==> config.mk <==
export PLATFORM = ihp-sg13g2
export DESIGN_NAME = tim_int_service
export DESIGN_NICKNAME = d
export VERILOG_FILES = /design/src/rtl/tim_pkg.sv /design/src/rtl/tim_ack_timer.sv /design/src/rtl/tim_int_service.sv
export SDC_FILE = /design/constraint.sdc
export NUM_CORES = 1
export LEC_CHECK = 0
export BUFFER_PORTS_ARGS = -buffer_cell sg13g2_buf_2
export CORE_ASPECT_RATIO = 1.2
export CORE_MARGIN = 25
export CORE_UTILIZATION = 40
export CTS_CLUSTER_DIAMETER = 100
export DETAILED_ROUTE_END_ITERATION = 8
export PLACE_DENSITY = 0.57
export SYNTH_ARGS = -nofsm -noshare
export SYNTH_HDL_FRONTEND = slang
export SYNTH_SLANG_ARGS = --single-unit
==> constraint.sdc <==
create_clock -name sys_clk -period 7.8 [get_ports sys_clk]
set_clock_uncertainty 0.2 [all_clocks]
set_input_delay 1.56 -clock sys_clk [delete_from_list [all_inputs] [get_ports sys_clk]]
set_output_delay 1.56 -clock sys_clk [all_outputs]
set_load 0.05 [all_outputs]
==> src/rtl/tim_pkg.sv <==
// Shared definitions for the timer interrupt servicer: FSM encoding and default widths.
package tim_pkg;

    // Default width of counter / compare / period values.
    localparam int unsigned CntWidthDefault = 64;

    // Servicer FSM states.
    typedef enum logic [2:0] {
        StIdle   = 3'd0,
        StCalc   = 3'd1,
        StWrite  = 3'd2,
        StClear  = 3'd3,
        StSettle = 3'd4
    } tim_state_e;

endpackage

==> src/rtl/tim_ack_timer.sv <==
// Loadable down-counter bounding how long a compare write waits for its ack.
// 'last' is high while the counter holds 1, i.e. during the final permitted wait cycle.
module tim_ack_timer #(
    parameter int unsigned ACK_TIMEOUT = 255
) (
    input  logic sys_clk,
    input  logic sys_rst,
    input  logic load,
    input  logic dec,
    output logic last
);

    localparam int unsigned TmrWidth = $clog2(ACK_TIMEOUT + 1);

    logic [TmrWidth-1:0] count_q;
    logic [TmrWidth-1:0] count_d;

    // Next count: reload on request, otherwise count down and park at zero.
    always_comb begin
        count_d = count_q;
        if (load) begin
            count_d = TmrWidth'(ACK_TIMEOUT);
        end else if (dec && (count_q != '0)) begin
            count_d = count_q - TmrWidth'(1);
        end
    end

    // Counter register with synchronous reset.
    always_ff @(posedge sys_clk) begin
        if (sys_rst) begin
            count_q <= '0;
        end else begin
            count_q <= count_d;
        end
    end

    // Timeout indication for the current wait cycle.
    always_comb begin
        last = (count_q == TmrWidth'(1));
    end

endmodule

==> src/rtl/tim_int_service.sv <==
// Timer interrupt servicer: on tim_int computes compare_val + period, writes it back over a
// req/ack handshake, pulses int_clr, counts services and flags overruns / write timeouts.
module tim_int_service
    import tim_pkg::*;
#(
    parameter int unsigned CNT_WIDTH   = CntWidthDefault,
    parameter int unsigned SVC_WIDTH   = 16,
    parameter int unsigned ACK_TIMEOUT = 255
) (
    input  logic                 sys_clk,
    input  logic                 sys_rst,
    input  logic                 enable,
    input  logic                 tim_int,
    input  logic [CNT_WIDTH-1:0] cnt_val,
    input  logic [CNT_WIDTH-1:0] compare_val,
    input  logic [CNT_WIDTH-1:0] period,
    output logic                 cmp_wr_req,
    output logic [CNT_WIDTH-1:0] cmp_wr_data,
    input  logic                 cmp_wr_ack,
    output logic                 int_clr,
    output logic                 busy,
    output logic [SVC_WIDTH-1:0] svc_cnt,
    output logic                 overrun,
    output logic                 timeout_err,
    input  logic                 err_clr
);

    tim_state_e state_q;
    tim_state_e state_d;

    logic [CNT_WIDTH-1:0] cmp_wr_data_q;
    logic [SVC_WIDTH-1:0] svc_cnt_q;
    logic                 overrun_q;
    logic                 timeout_err_q;

    logic [CNT_WIDTH-1:0] next_cmp;
    logic [CNT_WIDTH-1:0] delta;
    logic                 overrun_set;
    logic                 timeout_set;
    logic                 tmr_load;
    logic                 tmr_dec;
    logic                 tmr_last;

    // Next compare value and its distance from the live counter, both modulo 2^CNT_WIDTH.
    // A distance larger than one period means the counter has already passed the new compare.
    always_comb begin
        next_cmp    = compare_val + period;
        delta       = next_cmp - cnt_val;
        overrun_set = (state_q == StCalc) && (period != '0) && (delta > period);
        // Ack on the final wait cycle still counts as a successful write.
        timeout_set = (state_q == StWrite) && !cmp_wr_ack && tmr_last;
        tmr_load    = (state_q == StCalc);
        tmr_dec     = (state_q == StWrite) && !cmp_wr_ack;
    end

    tim_ack_timer #(
        .ACK_TIMEOUT(ACK_TIMEOUT)
    ) u_ack_timer (
        .sys_clk(sys_clk),
        .sys_rst(sys_rst),
        .load   (tmr_load),
        .dec    (tmr_dec),
        .last   (tmr_last)
    );

    // FSM state register.
    always_ff @(posedge sys_clk) begin
        if (sys_rst) begin
            state_q <= StIdle;
        end else begin
            state_q <= state_d;
        end
    end

    // FSM next-state logic; once started a sequence always runs to SETTLE.
    always_comb begin
        state_d = state_q;
        unique case (state_q)
            StIdle: begin
                if (enable && tim_int) begin
                    state_d = StCalc;
                end
            end
            StCalc: begin
                // A zero period is one-shot: nothing to rewrite.
                state_d = (period == '0) ? StClear : StWrite;
            end
            StWrite: begin
                if (cmp_wr_ack || tmr_last) begin
                    state_d = StClear;
                end
            end
            StClear: begin
                state_d = StSettle;
            end
            StSettle: begin
                // Gives the timer one cycle to drop its pending status before re-arming.
                state_d = StIdle;
            end
            default: begin
                state_d = StIdle;
            end
        endcase
    end

    // FSM output decode.
    always_comb begin
        cmp_wr_req = (state_q == StWrite);
        int_clr    = (state_q == StClear);
        busy       = (state_q != StIdle);
    end

    // Write data, service counter and sticky error flags; a set beats a coincident err_clr.
    always_ff @(posedge sys_clk) begin
        if (sys_rst) begin
            cmp_wr_data_q <= '0;
            svc_cnt_q     <= '0;
            overrun_q     <= 1'b0;
            timeout_err_q <= 1'b0;
        end else begin
            if (state_q == StCalc) begin
                cmp_wr_data_q <= next_cmp;
            end
            if (state_q == StClear) begin
                svc_cnt_q <= svc_cnt_q + SVC_WIDTH'(1);
            end
            if (overrun_set) begin
                overrun_q <= 1'b1;
            end else if (err_clr) begin
                overrun_q <= 1'b0;
            end
            if (timeout_set) begin
                timeout_err_q <= 1'b1;
            end else if (err_clr) begin
                timeout_err_q <= 1'b0;
            end
        end
    end

    // Register-backed outputs.
    always_comb begin
        cmp_wr_data = cmp_wr_data_q;
        svc_cnt     = svc_cnt_q;
        overrun     = overrun_q;
        timeout_err = timeout_err_q;
    end

endmodule

==> ihp-sg13g2_excerpts/config.mk <==
# Some lines of ihp-sg13g2/config.mk
# A value set with ?= is a default, which the design's own settings replace.
export DONT_USE_CELLS += \
sg13g2_lgcp_1 \
sg13g2_sighold \
sg13g2_slgcp_1 \
sg13g2_dfrbp_2
export IO_PLACER_V ?= Metal2
export IO_PLACER_H ?= Metal3
export CORE_MARGIN ?= 17.5
export PLACE_DENSITY ?= 0.65
export MIN_ROUTING_LAYER    ?= Metal2
export MAX_ROUTING_LAYER    ?= Metal5
==> ihp-sg13g2_excerpts/tech.lef <==
# Some lines of ihp-sg13g2/lef/sg13g2_tech.lef
LAYER Metal2
  TYPE ROUTING ;
  DIRECTION VERTICAL ;
  PITCH 0.48 ;
  WIDTH 0.20 ;
END Metal2
LAYER Metal3
  TYPE ROUTING ;
  DIRECTION HORIZONTAL ;
  PITCH 0.42 ;
  WIDTH 0.20 ;
END Metal3
LAYER Metal4
  TYPE ROUTING ;
  DIRECTION VERTICAL ;
  PITCH 0.48 ;
  WIDTH 0.20 ;
END Metal4
LAYER Metal5
  TYPE ROUTING ;
  DIRECTION HORIZONTAL ;
  PITCH 0.42 ;
  WIDTH 0.20 ;
END Metal5
# Some lines of ihp-sg13g2/lef/sg13g2_stdcell.lef
SITE CoreSite
  CLASS CORE ;
  SIZE 0.48 BY 3.78 ;
END CoreSite
==> ihp-sg13g2_excerpts/setRC.tcl <==
# Some lines of ihp-sg13g2/setRC.tcl
# Resistance in kohm and capacitance in pF, per um of wire. Final timing uses extracted values instead.
set_layer_rc -layer Metal2 -resistance 2.53519E-03 -capacitance 1.69121E-04
set_layer_rc -layer Metal3 -resistance 1.54329E-03 -capacitance 1.82832E-04
set_layer_rc -layer Metal4 -resistance 6.31424E-04 -capacitance 1.66454E-04
set_layer_rc -layer Metal5 -resistance 6.84051E-04 -capacitance 8.57431E-05
set_wire_rc -signal -resistance 2.07259E-03 -capacitance 1.73072E-04
set_wire_rc -clock -resistance 2.48603E-03 -capacitance 1.44812E-04
==> ihp-sg13g2_excerpts/cells.lib <==
/* Parts of the Liberty data used for synthesis and timing (excerpt, values as in the source).
   Cells: for some kinds of gate, the type with the most instances after synthesis of the first run.
   Some cells of the worst setup path after synthesis of the first run are included. Delay tables
   are given for some arcs of that path. Where several tables fit an arc's edges, the slowest sets
   its delay; tables that set no delay on this path are left out. Other cells, attributes and tables
   are omitted. */
/* ihp-sg13g2/lib/sg13g2_stdcell_typ_1p20V_25C.lib */
library (sg13g2_stdcell_typ_1p20V_25C) {
  delay_model : table_lookup;
  capacitive_load_unit (1,pf);
  leakage_power_unit : "1pW";
  time_unit : "1ns";
  voltage_unit : "1V";
  input_threshold_pct_fall : 50;
  input_threshold_pct_rise : 50;
  nom_temperature : 25;
  nom_voltage : 1.2;
  output_threshold_pct_fall : 50;
  output_threshold_pct_rise : 50;
  slew_lower_threshold_pct_fall : 20;
  slew_lower_threshold_pct_rise : 20;
  slew_upper_threshold_pct_fall : 80;
  slew_upper_threshold_pct_rise : 80;
  operating_conditions (sg13g2_stdcell_typ_1p20V_25C) {
    process : 1;
    temperature : 25;
    voltage : 1.2;
  }
  lu_table_template (TIMING_DELAY_7x7ds1) {
    variable_1 : input_net_transition;
    variable_2 : total_output_net_capacitance;
  }
  cell (sg13g2_a21o_1) {
    area : 12.7008;
    pin (X) {
      direction : "output";
      function : "((A1*A2)+B1)";
      max_capacitance : 0.3;
      timing () {
        related_pin : "A1";
        timing_sense : positive_unate;
        timing_type : combinational;
        when : "!B1";
        cell_rise (TIMING_DELAY_7x7ds1) {
          index_1 ("0.0186, 0.0966, 0.174, 0.3294, 0.6408, 1.263, 2.5074");
          index_2 ("0.001, 0.0234, 0.039, 0.0648, 0.108, 0.18, 0.3");
          values ( \
            "0.0807687, 0.15146, 0.195473, 0.267231, 0.386899, 0.586296, 0.918436", \
            "0.116643, 0.187459, 0.231451, 0.303439, 0.423359, 0.623019, 0.954578", \
            "0.142067, 0.214006, 0.258032, 0.330026, 0.450148, 0.649615, 0.981533", \
            "0.179515, 0.252822, 0.297045, 0.368987, 0.488854, 0.688005, 1.02054", \
            "0.23237, 0.310828, 0.354629, 0.426105, 0.545922, 0.745166, 1.07728", \
            "0.304206, 0.395567, 0.439475, 0.510596, 0.629839, 0.829268, 1.1608", \
            "0.396364, 0.507762, 0.554141, 0.625639, 0.74573, 0.944857, 1.27636" \
          );
        }
      }
    }
    pin (A1) {
      direction : "input";
      capacitance : 0.00271758;
      rise_capacitance : 0.00270998;
      fall_capacitance : 0.00272519;
    }
    pin (A2) {
      direction : "input";
      capacitance : 0.00280734;
      rise_capacitance : 0.00285139;
      fall_capacitance : 0.00276328;
    }
    pin (B1) {
      direction : "input";
      capacitance : 0.00263163;
      rise_capacitance : 0.00269596;
      fall_capacitance : 0.00256731;
    }
  }
  cell (sg13g2_a21oi_1) {
    area : 9.072;
    cell_leakage_power : 114.477;
    pin (Y) {
      direction : "output";
      function : "!((A1*A2)+B1)";
      max_capacitance : 0.3;
    }
    pin (A1) {
      direction : "input";
      capacitance : 0.00301392;
      rise_capacitance : 0.00298592;
      fall_capacitance : 0.00304192;
    }
    pin (A2) {
      direction : "input";
      capacitance : 0.00304949;
      rise_capacitance : 0.00309582;
      fall_capacitance : 0.00300316;
    }
    pin (B1) {
      direction : "input";
      capacitance : 0.00287829;
      rise_capacitance : 0.0029488;
      fall_capacitance : 0.00280779;
    }
  }
  cell (sg13g2_buf_4) {
    area : 14.5152;
    pin (X) {
      direction : "output";
      function : "A";
      max_capacitance : 1.2;
      timing () {
        related_pin : "A";
        timing_sense : positive_unate;
        timing_type : combinational;
        cell_fall (TIMING_DELAY_7x7ds1) {
          index_1 ("0.0186, 0.0966, 0.174, 0.3294, 0.6408, 1.263, 2.5074");
          index_2 ("0.001, 0.0936, 0.156, 0.2592, 0.432, 0.72, 1.2");
          values ( \
            "0.0624446, 0.126646, 0.162059, 0.219971, 0.3164, 0.47678, 0.744084", \
            "0.0998451, 0.165055, 0.200625, 0.258456, 0.354944, 0.515315, 0.782426", \
            "0.124525, 0.191821, 0.227359, 0.285247, 0.381483, 0.541902, 0.809068", \
            "0.159644, 0.231784, 0.267445, 0.325087, 0.421314, 0.581694, 0.848629", \
            "0.206049, 0.287523, 0.324136, 0.381138, 0.476863, 0.636349, 0.903047", \
            "0.260422, 0.356317, 0.393672, 0.451581, 0.546171, 0.704788, 0.970741", \
            "0.316414, 0.433542, 0.476436, 0.536923, 0.632485, 0.792146, 1.05667" \
          );
        }
      }
    }
    pin (A) {
      direction : "input";
      capacitance : 0.00370215;
      rise_capacitance : 0.0038592;
      fall_capacitance : 0.00354511;
    }
  }
  cell (sg13g2_nand2_1) {
    area : 7.2576;
    cell_leakage_power : 81.2456;
    pin (Y) {
      direction : "output";
      function : "!(A*B)";
      max_capacitance : 0.3;
    }
    pin (A) {
      direction : "input";
      capacitance : 0.00288593;
      rise_capacitance : 0.00292764;
      fall_capacitance : 0.00284422;
    }
    pin (B) {
      direction : "input";
      capacitance : 0.00297812;
      rise_capacitance : 0.00309603;
      fall_capacitance : 0.0028602;
    }
  }
  cell (sg13g2_nor2_1) {
    area : 7.2576;
    cell_leakage_power : 82.9235;
    pin (Y) {
      direction : "output";
      function : "!(A+B)";
      max_capacitance : 0.3;
    }
    pin (A) {
      direction : "input";
      capacitance : 0.00304068;
      rise_capacitance : 0.00301218;
      fall_capacitance : 0.00306918;
    }
    pin (B) {
      direction : "input";
      capacitance : 0.00291906;
      rise_capacitance : 0.00299277;
      fall_capacitance : 0.00284534;
    }
  }
  cell (sg13g2_o21ai_1) {
    area : 9.072;
    cell_leakage_power : 126.64;
    pin (Y) {
      direction : "output";
      function : "!((A1+A2)*B1)";
      max_capacitance : 0.3;
    }
    pin (A1) {
      direction : "input";
      capacitance : 0.00337155;
      rise_capacitance : 0.00346418;
      fall_capacitance : 0.00327892;
    }
    pin (A2) {
      direction : "input";
      capacitance : 0.0033406;
      rise_capacitance : 0.00352754;
      fall_capacitance : 0.00315366;
    }
    pin (B1) {
      direction : "input";
      capacitance : 0.00320963;
      rise_capacitance : 0.00329962;
      fall_capacitance : 0.00311964;
    }
  }
  cell (sg13g2_xnor2_1) {
    area : 14.5152;
    cell_leakage_power : 194.767;
    pin (Y) {
      direction : "output";
      function : "!(A^B)";
      max_capacitance : 0.3;
      timing () {
        related_pin : "B";
        timing_sense : positive_unate;
        timing_type : combinational;
        when : "A";
        cell_fall (TIMING_DELAY_7x7ds1) {
          index_1 ("0.0186, 0.0966, 0.174, 0.3294, 0.6408, 1.263, 2.5074");
          index_2 ("0.001, 0.0234, 0.039, 0.0648, 0.108, 0.18, 0.3");
          values ( \
            "0.0719399, 0.16319, 0.226812, 0.332832, 0.510714, 0.807499, 1.30246", \
            "0.103958, 0.197621, 0.261463, 0.36738, 0.544958, 0.841922, 1.3369", \
            "0.124748, 0.219568, 0.283388, 0.389361, 0.566959, 0.863857, 1.35867", \
            "0.154555, 0.252014, 0.315671, 0.421833, 0.598694, 0.895938, 1.39053", \
            "0.19492, 0.296388, 0.360298, 0.466335, 0.643191, 0.939194, 1.43381", \
            "0.244924, 0.354675, 0.419307, 0.524735, 0.701758, 0.997893, 1.49123", \
            "0.304219, 0.432399, 0.497355, 0.60497, 0.782212, 1.07803, 1.5721" \
          );
        }
      }
      timing () {
        related_pin : "B";
        timing_sense : non_unate;
        timing_type : combinational;
        cell_fall (TIMING_DELAY_7x7ds1) {
          index_1 ("0.0186, 0.0966, 0.174, 0.3294, 0.6408, 1.263, 2.5074");
          index_2 ("0.001, 0.0234, 0.039, 0.0648, 0.108, 0.18, 0.3");
          values ( \
            "0.0417193, 0.137047, 0.201079, 0.306714, 0.483506, 0.778165, 1.26886", \
            "0.0675306, 0.173567, 0.238452, 0.344595, 0.521668, 0.816716, 1.30723", \
            "0.0833229, 0.204682, 0.272579, 0.380088, 0.557519, 0.852631, 1.3439", \
            "0.103702, 0.256029, 0.332223, 0.44697, 0.62826, 0.924057, 1.41522", \
            "0.127592, 0.335639, 0.429565, 0.561897, 0.759877, 1.06631, 1.56026", \
            "0.154377, 0.452272, 0.576103, 0.743953, 0.978479, 1.3217, 1.84264", \
            "0.190643, 0.607598, 0.784516, 1.01205, 1.31491, 1.73413, 2.3301" \
          );
        }
      }
    }
    pin (A) {
      direction : "input";
      capacitance : 0.00562179;
      rise_capacitance : 0.00565498;
      fall_capacitance : 0.0055886;
    }
    pin (B) {
      direction : "input";
      capacitance : 0.00508831;
      rise_capacitance : 0.00510961;
      fall_capacitance : 0.00506701;
    }
  }
}
Use of the excerpt's cells after synthesis of the first run
Cells by type
  nor2_1: count 341, area of all instances 2474.8 um2
  nand2_1: count 253, area of all instances 1836.2 um2
  a21oi_1: count 247, area of all instances 2240.8 um2
  o21ai_1: count 235, area of all instances 2131.9 um2
  xnor2_1: count 214, area of all instances 3106.3 um2
  a21o_1: count 73, area of all instances 927.2 um2
  buf_4: count 54, area of all instances 783.8 um2
  types not in the excerpt (31): count 1427, area of all instances 17926.2 um2
  all cells: count 2844, area of all instances 31427.1 um2

Slew, load and delay along the worst setup path after synthesis of the first run
OpenSTA, ideal clock, no wires.
Start of the path
  kind: input to register
  input arrival: 1.5600 ns
Arc by arc
  buf_8: timing arc A to X, edges rise to rise, slew at the input 0.0000 ns, load capacitance 0.0289 pF, cell delay 0.0577 ns, arrival at the output 1.6177 ns
  a22oi_1: timing arc A1 to Y, edges rise to fall, slew at the input 0.0270 ns, load capacitance 0.0036 pF, cell delay 0.0588 ns, arrival at the output 1.6766 ns
  buf_4: timing arc A to X, edges fall to fall, slew at the input 0.0486 ns, load capacitance 0.0116 pF, cell delay 0.0842 ns, arrival at the output 1.7608 ns
  o21ai_1: timing arc A2 to Y, edges fall to rise, slew at the input 0.0252 ns, load capacitance 0.0023 pF, cell delay 0.0701 ns, arrival at the output 1.8309 ns
  buf_1: timing arc A to X, edges rise to rise, slew at the input 0.0614 ns, load capacitance 0.0148 pF, cell delay 0.1087 ns, arrival at the output 1.9396 ns
  nand3_1: timing arc B to Y, edges rise to fall, slew at the input 0.0706 ns, load capacitance 0.0058 pF, cell delay 0.1006 ns, arrival at the output 2.0403 ns
  a21o_1: timing arc A2 to X, edges fall to fall, slew at the input 0.0766 ns, load capacitance 0.0036 pF, cell delay 0.1312 ns, arrival at the output 2.1714 ns
  buf_4: timing arc A to X, edges fall to fall, slew at the input 0.0296 ns, load capacitance 0.0250 pF, cell delay 0.0844 ns, arrival at the output 2.2559 ns
  o21ai_1: timing arc A1 to Y, edges fall to rise, slew at the input 0.0342 ns, load capacitance 0.0153 pF, cell delay 0.1733 ns, arrival at the output 2.4292 ns
  xnor2_1: timing arc B to Y, edges rise to fall, slew at the input 0.1874 ns, load capacitance 0.0026 pF, cell delay 0.0938 ns, arrival at the output 2.5230 ns
  buf_2: timing arc A to X, edges fall to fall, slew at the input 0.0460 ns, load capacitance 0.0200 pF, cell delay 0.0995 ns, arrival at the output 2.6225 ns
  o21ai_1: timing arc A2 to Y, edges fall to rise, slew at the input 0.0439 ns, load capacitance 0.0062 pF, cell delay 0.1053 ns, arrival at the output 2.7278 ns
  [17 not listed]
  buf_4: timing arc A to X, edges fall to fall, slew at the input 0.0693 ns, load capacitance 0.0208 pF, cell delay 0.1006 ns, arrival at the output 4.8774 ns
  nand3_1: timing arc C to Y, edges fall to rise, slew at the input 0.0323 ns, load capacitance 0.0025 pF, cell delay 0.0413 ns, arrival at the output 4.9187 ns
  and4_1: timing arc B to X, edges rise to rise, slew at the input 0.0470 ns, load capacitance 0.0035 pF, cell delay 0.1477 ns, arrival at the output 5.0664 ns
  o21ai_1: timing arc A2 to Y, edges rise to fall, slew at the input 0.0414 ns, load capacitance 0.0056 pF, cell delay 0.0662 ns, arrival at the output 5.1326 ns
  xnor2_1: timing arc A to Y, edges fall to fall, slew at the input 0.0569 ns, load capacitance 0.0110 pF, cell delay 0.1318 ns, arrival at the output 5.2644 ns
  xnor2_1: timing arc B to Y, edges fall to fall, slew at the input 0.0878 ns, load capacitance 0.0028 pF, cell delay 0.1078 ns, arrival at the output 5.3721 ns
  a221oi_1: timing arc C1 to Y, edges fall to rise, slew at the input 0.0420 ns, load capacitance 0.0087 pF, cell delay 0.1271 ns, arrival at the output 5.4992 ns
  a21oi_2: timing arc A1 to Y, edges rise to fall, slew at the input 0.1769 ns, load capacitance 0.0060 pF, cell delay 0.0956 ns, arrival at the output 5.5948 ns
  o21ai_1: timing arc A2 to Y, edges fall to rise, slew at the input 0.0639 ns, load capacitance 0.0030 pF, cell delay 0.0899 ns, arrival at the output 5.6847 ns
  a21oi_1: timing arc A1 to Y, edges rise to fall, slew at the input 0.0727 ns, load capacitance 0.0032 pF, cell delay 0.0697 ns, arrival at the output 5.7543 ns
  o21ai_1: timing arc A2 to Y, edges fall to rise, slew at the input 0.0485 ns, load capacitance 0.0027 pF, cell delay 0.0820 ns, arrival at the output 5.8363 ns
  a21o_1: timing arc A1 to X, edges rise to rise, slew at the input 0.0680 ns, load capacitance 0.0014 pF, cell delay 0.1048 ns, arrival at the output 5.9411 ns
End of the path
  data arrival time: 5.9411 ns
  required time: 7.4833 ns
  setup slack: 1.5422 ns

==> flow_summary.yaml, run 1 <==
clock_tree:
  clockBufferDepth: 2
  clk_latency_ns: 0.24
  cts_resized: 0
  cts_hold_buf: 0
  ctsRootBufferMaster: "buf_16"
  cts_buffers: 17
  clkSinkCount: 93
  clkTransAtPathRegs_ns: 0.03
  h-tree-depth: 4
  tritoncts: "built"
sta:
  max_freq_ghz: 0.138
  setup_viol: 0
  fin_crit_ns: 7.24
  relSlewSlack_pct: 77.5
  setup_tns_ns: 0
  tightest_slew_ns: 0.564
  slew_viol_final: 0
  drv_fanout: 1
  final_hold_viol_count: 0
  grt_setup_unrepaired: "no"
  min_period_over_period_pct: 92.9
worst_hold_path:
  min_path_type: "reg -> reg"
  min_delay_path_depth: 2
routing:
  first_pass_iters: 5
  dr_wl_metal4_mm: 3.68
  drt_wl_total_mm: 87.2
  wl_per_cell_um: 29.1
  num_vias: 19209
  wl_metal3_mm: 40.2
  metal2_length_mm: 43.3
  ant_nets: 0
  dr.max_layer_used: "Metal5"
  drt-vias-per-instance: 6.41
  remaining_drc_errors: 0
  first_iter_violations: 1231
worst_setup_path:
  r2r_cells: 14
  required_ns: 7.72
  critical-path-max-stage-delay_ns: 0.38
  cp_max_fo: 8
  cp.depth: 34
  crit_type: "in -> reg"
  crit_slowest_cell: "nor4_1"
  critPathLaunchType: "primary input"
  worst_path_most_repeated_cell: "a21oi_1"
  cpLargestDelayFamily: "compound AO/OA/AOI/OAI gates"
  path_buf_inv: 3
  end_kind: "register"
  cp.arrival_ns: 7.17
pwr:
  power_density_nw_per_um2: 81.9
  p_leak_nw: 2860
  vdd_drop_max_mv: 2.30
yosys:
  ys_warn_count: 1
  ys.flop_type: "dfrbpq_1"
  synthSimpleGateAreaFrac_pct: 34.1
  ys_seq_area_share_pct: 14.5
  synth_comb_area_leader: "simple AND/OR/NAND/NOR gates"
  ys_types: 38
  synth-xor-area-share_pct: 13.8
  syn_area_per_cell_sq_um: 11.1
  syn_inst: 2844
  synth_area_sq_um: 31400
  muxShareOfSynthArea_pct: 1.39
  synth_seq_cells: 93
  synth_compound_area_share_pct: 23.0
global_routing:
  overflow: 0
  grt_pass1_wl_mm: 129
  grt_usage_pct: 10.2
  antenna_found_initial: 0
  grt_pass1_vias: 18313
  grt_max_degree: 17
floorplan:
  ios: 283
  rows: 80
  design.core.area_sq_um: 77200
  die_w_um: 306
  initial_core_util_pct: 40.7
  tapCellCount: 0
  die-area_sq_um: 109000
  die_y_um: 357
finish:
  multiInputGateArea_sq_um: 22700
  drive_above_1_share_pct: 11.1
  nets: 3193
  fillers: 5138
  seqCellArea_sq_um: 4560
  syn_to_final_growth_pct: 4.76
  final_util_pct: 42.6
  n_antenna_cell: 0
placement:
  place_congestion: 0.577
  port_buffers: 282
  dp_hpwl_mm: 75.7
job:
  cap_violations: 0
outcome:
  violations: "fanout limit"
  status: "finished, violations left"
synth_stat cells, types with 73 or more instances:
cell,number,share of area [%]
nand2_1,253,5.8
a21o_1,73,3.0
dfrbpq_1,93,14
xnor2_1,214,9.9
o21ai_1,235,6.8
xor2_1,84,3.9
buf_1,208,4.8
nand3_1,102,2.9
inv_1,139,2.4
a21oi_1,247,7.1
nor2_1,341,7.9
buf_2,85,2.5
a221oi_1,82,3.8
nor3_1,94,2.7
and2_1,81,2.3
flip-flops by register name (all words and copies together), names as in the netlist:
signal	count
u_ack_timer.count_q	8
state_q	3
timeout_err	1
overrun	1
svc_cnt	16
cmp_wr_data	64
metal layers:
metal	vias up	GRT usage [%]
Metal2	8748	24.5
Metal1	9849	-
Metal3	606	16.8
Metal5	-	0
Metal4	6	0.0975
power breakdown:
part | switching (mW) | internal, mW
Clock | 0.170 | 0.316
Sequential | 0.0279 | 0.741
Combinational | 0.915 | 0.523
Total | 1.11 | 1.58
worst register-to-register path, stage delays in order, from the launching register on:
cell,delay [ns]
dfrbpq_1,0.23
nor2b_1,0.17
and2_1,0.19
and3_1,0.18
nand3_1,0.13
nor2_1,0.15
nand3_1,0.15
nor2_1,0.15
nand3_1,0.16
nor2_1,0.16
nand3_1,0.15
nor2_1,0.12
nand2_1,0.08
xor2_1,0.10
nor2_1,0.05
per-stage QoR:
step	setup WS, ns	std cells	area [sq um]	power (mW)	hold WS [ns]
after floorplan	1.54	2936	32100	1.91	0.128
after CTS	0.580	2994	32900	2.70	0.101
after detailed placement	0.313	2974	32100	2.20	0.0938
after global placement	0.432	2974	32100	2.18	0.0852
after global routing	0.0174	2996	32900	2.89	0.108
final	0.557	2996	32900	2.70	0.0986
area by class of cell:
type	instances	share of cell area, %
Tie cell	93	2.05
Inverter	143	2.39
Timing Repair Buffer	399	10.4
Multi-Input combinational cell	2248	69.0
Clock inverter	3	0.0496
Sequential cell	93	13.8
Clock buffer	17	2.34
final timing paths:
check / start / to / slack (ns)
hold reg to reg: cmp_wr_data[55] / cmp_wr_data[55] / 0.1
hold / removal: cmp_wr_data[55] / cmp_wr_data[55] / 0.1
setup reg to reg: state_q[0] / svc_cnt[15] / 5.31
setup / recovery: compare_val[14] / overrun / 0.56
cells in the final DEF (no fill, tap or decap), drive strengths merged:
| master | instances |
|---|---|
| or4 | 12 |
| nand3 | 102 |
| or2 | 57 |
| o21ai | 235 |
| nor2 | 345 |
| nand2b | 49 |
| nor3 | 98 |
| nand2 | 256 |
| and4 | 21 |
| nor4 | 51 |
| xnor2 | 214 |
| a21oi | 257 |
| inv | 146 |
| a22oi | 50 |
| xor2 | 84 |
| or3 | 23 |
| nor2b | 43 |
| a221oi | 82 |
| a21o | 76 |
| and3 | 29 |
| tiehi | 93 |
| mux2 | 24 |
| nand4 | 43 |
| and2 | 81 |
| dfrbpq | 93 |
| nand3b | 16 |
| buf | 416 |
repair_timing:
item / 4_1_cts / 5_1_grt
setup endpoints to repair: 0 / 1
setup buffers: 0 / 2
endpoints found under the hold margin: 0 / 0
cell families after synthesis:
family	after synthesis
AND/OR/NAND/NOR	1226
AO/OA/AOI/OAI	700
buffers and inverters	502
XOR/XNOR	298
flip-flops	93
multiplexers	24
other	1
Power figures use the tool's default switching activity.
==> inputs of run 2 (changes only) <==
==> constraint.sdc (replaced) <==
create_clock -name sys_clk -period 7.5 [get_ports sys_clk]
set_clock_uncertainty 0.2 [all_clocks]
set_input_delay 1.125 -clock sys_clk [delete_from_list [all_inputs] [get_ports sys_clk]]
set_output_delay 1.125 -clock sys_clk [all_outputs]
set_load 0.05 [all_outputs]
==> flow_summary.yaml, run 2 (synthesis results as in run 1) <==
placement:
  port_buffers: 282
  dp.cells: 2973
  dp_hpwl_mm: 75.7
  place_congestion: 0.574
worst_hold_path:
  min_delay_path_depth: 2
  min_path_type: "reg -> reg"
clock_tree:
  cts_buffers: 17
  postCtsSetupRepairBufs: 0
  cts_resized: 0
  clockBufferDepth: 2
  clkTransAtPathRegs_ns: 0.03
  ctsRootBufferMaster: "buf_16"
  tritoncts: "built"
  clkSinkCount: 93
  cts_hold_buf: 0
  clk_latency_ns: 0.23
  h-tree-depth: 4
pwr:
  p_int_mw: 1.64
  p_clk_share_pct: 18.3
  vdd_drop_max_mv: 1.99
  swShare_pct: 41.4
  power_density_nw_per_um2: 85.3
  power_switching_mw: 1.16
  pwr-share-seq_pct: 28.4
  comb_power_share_pct: 53.3
  p_leak_nw: 2860
routing:
  dr_wl_metal4_mm: 3.47
  drt_wl_total_mm: 87.7
  remaining_drc_errors: 0
  first_iter_violations: 1200
  num_vias: 19230
  wl_metal3_mm: 40.4
  metal2_length_mm: 43.8
  drt-vias-per-instance: 6.42
  ant_nets: 0
  dr.max_layer_used: "Metal5"
  wl_per_cell_um: 29.3
  first_pass_iters: 5
outcome:
  violations: "fanout limit"
  status: "finished, violations left"
sta:
  grt_setup_unrepaired: "no"
  min_period_over_period_pct: 93.1
  hold_ws_ns: 0.0955
  fin_crit_ns: 6.98
  drv_fanout: 1
  slew_viol_final: 0
  tightest_slew_ns: 0.493
  max_freq_ghz: 0.143
  setup_viol: 0
  relSlewSlack_pct: 80.3
  final_hold_viol_count: 0
  setup_tns_ns: 0
job:
  cap_violations: 0
worst_setup_path:
  cp.arrival_ns: 6.90
  crit_slowest_cell: "a221oi_1"
  critical-path-max-stage-delay_ns: 0.37
  r2r_cells: 14
  end_kind: "register"
  required_ns: 7.41
  critPathLaunchType: "primary input"
  crit_type: "in -> reg"
  worst_path_most_repeated_cell: "o21ai_1"
  cp_max_fo: 8
finish:
  final_cells: 2993
  layout.cells.most_common_list: "341 x nor2_1, 283 x buf_2, 253 x nand2_1"
  largest_reg_flops: 64
  drive_above_1_share_pct: 11.1
  nets: 3190
  final_common_cell: "nor2_1"
  syn_to_final_growth_pct: 4.69
  n_antenna_cell: 0
floorplan:
  tapCellCount: 0
  die_y_um: 357
  design.core.area_sq_um: 77200
  ios: 283
  die-area_sq_um: 109000
  die_w_um: 306
  initial_core_util_pct: 40.7
  rows: 80
global_routing:
  overflow: 0
  grt_max_degree: 17
  antenna_found_initial: 0
  grt_usage_pct: 10.2
  grt_pass1_wl_mm: 130
  grt_pass1_vias: 18533
-- run 2: area by class of cell --
cell class	count	area (sq um)
Sequential cell	93	4560
Timing Repair Buffer	396	3390
Tie cell	93	675
Clock buffer	17	771
Inverter	143	786
Fill cell	5181	44300
Clock inverter	3	16.3
Multi-Input combinational cell	2248	22700
-- run 2: metrics by stage --
stage | worst slack, ns | instance area, sq um | power (mW) | util (%)
after floorplan | 1.68 | 32100 | 1.99 | -
after global placement | 0.489 | 32100 | 2.26 | 41.6
after detailed placement | 0.315 | 32100 | 2.28 | 41.6
after CTS | 0.560 | 32900 | 2.81 | 42.6
after global routing | 0.0426 | 32900 | 3.01 | 42.6
final | 0.520 | 32900 | 2.81 | 42.6
-- run 2: final timing paths --
check,from,endpoint,slack [ns]
worst min-delay path,cmp_wr_data[1],cmp_wr_data[1],0.1
worst max register to register,state_q[0],svc_cnt[15],5.00
worst min register to register,cmp_wr_data[1],cmp_wr_data[1],0.1
worst max-delay path,period[1],overrun,0.52
-- run 2: layer usage --
layer	vias to the layer above	global-route usage, %
Metal5	-	0
Metal4	2	0.113
Metal3	578	16.9
Metal2	8794	24.6
Metal1	9856	-
-- run 2: power groups by stage --
stage | logic [mW] | registers (mW) | clock network [mW]
CTS | 1.49 | 0.799 | 0.527
global placement | 1.46 | 0.804 | 0
global route | 1.65 | 0.804 | 0.549
detailed placement | 1.48 | 0.805 | 0
floorplan | 1.10 | 0.887 | 0
finish | 1.50 | 0.799 | 0.514
-- run 2: critical path: cells and delay by family --
kind / cells / cell delay [ns]
and+or+nand+nor: 14 / 2.13
buffers and inverters: 4 / 0.58
AOI/OAI and AO/OA: 17 / 2.84
xor gates and xnor gates: 1 / 0.21
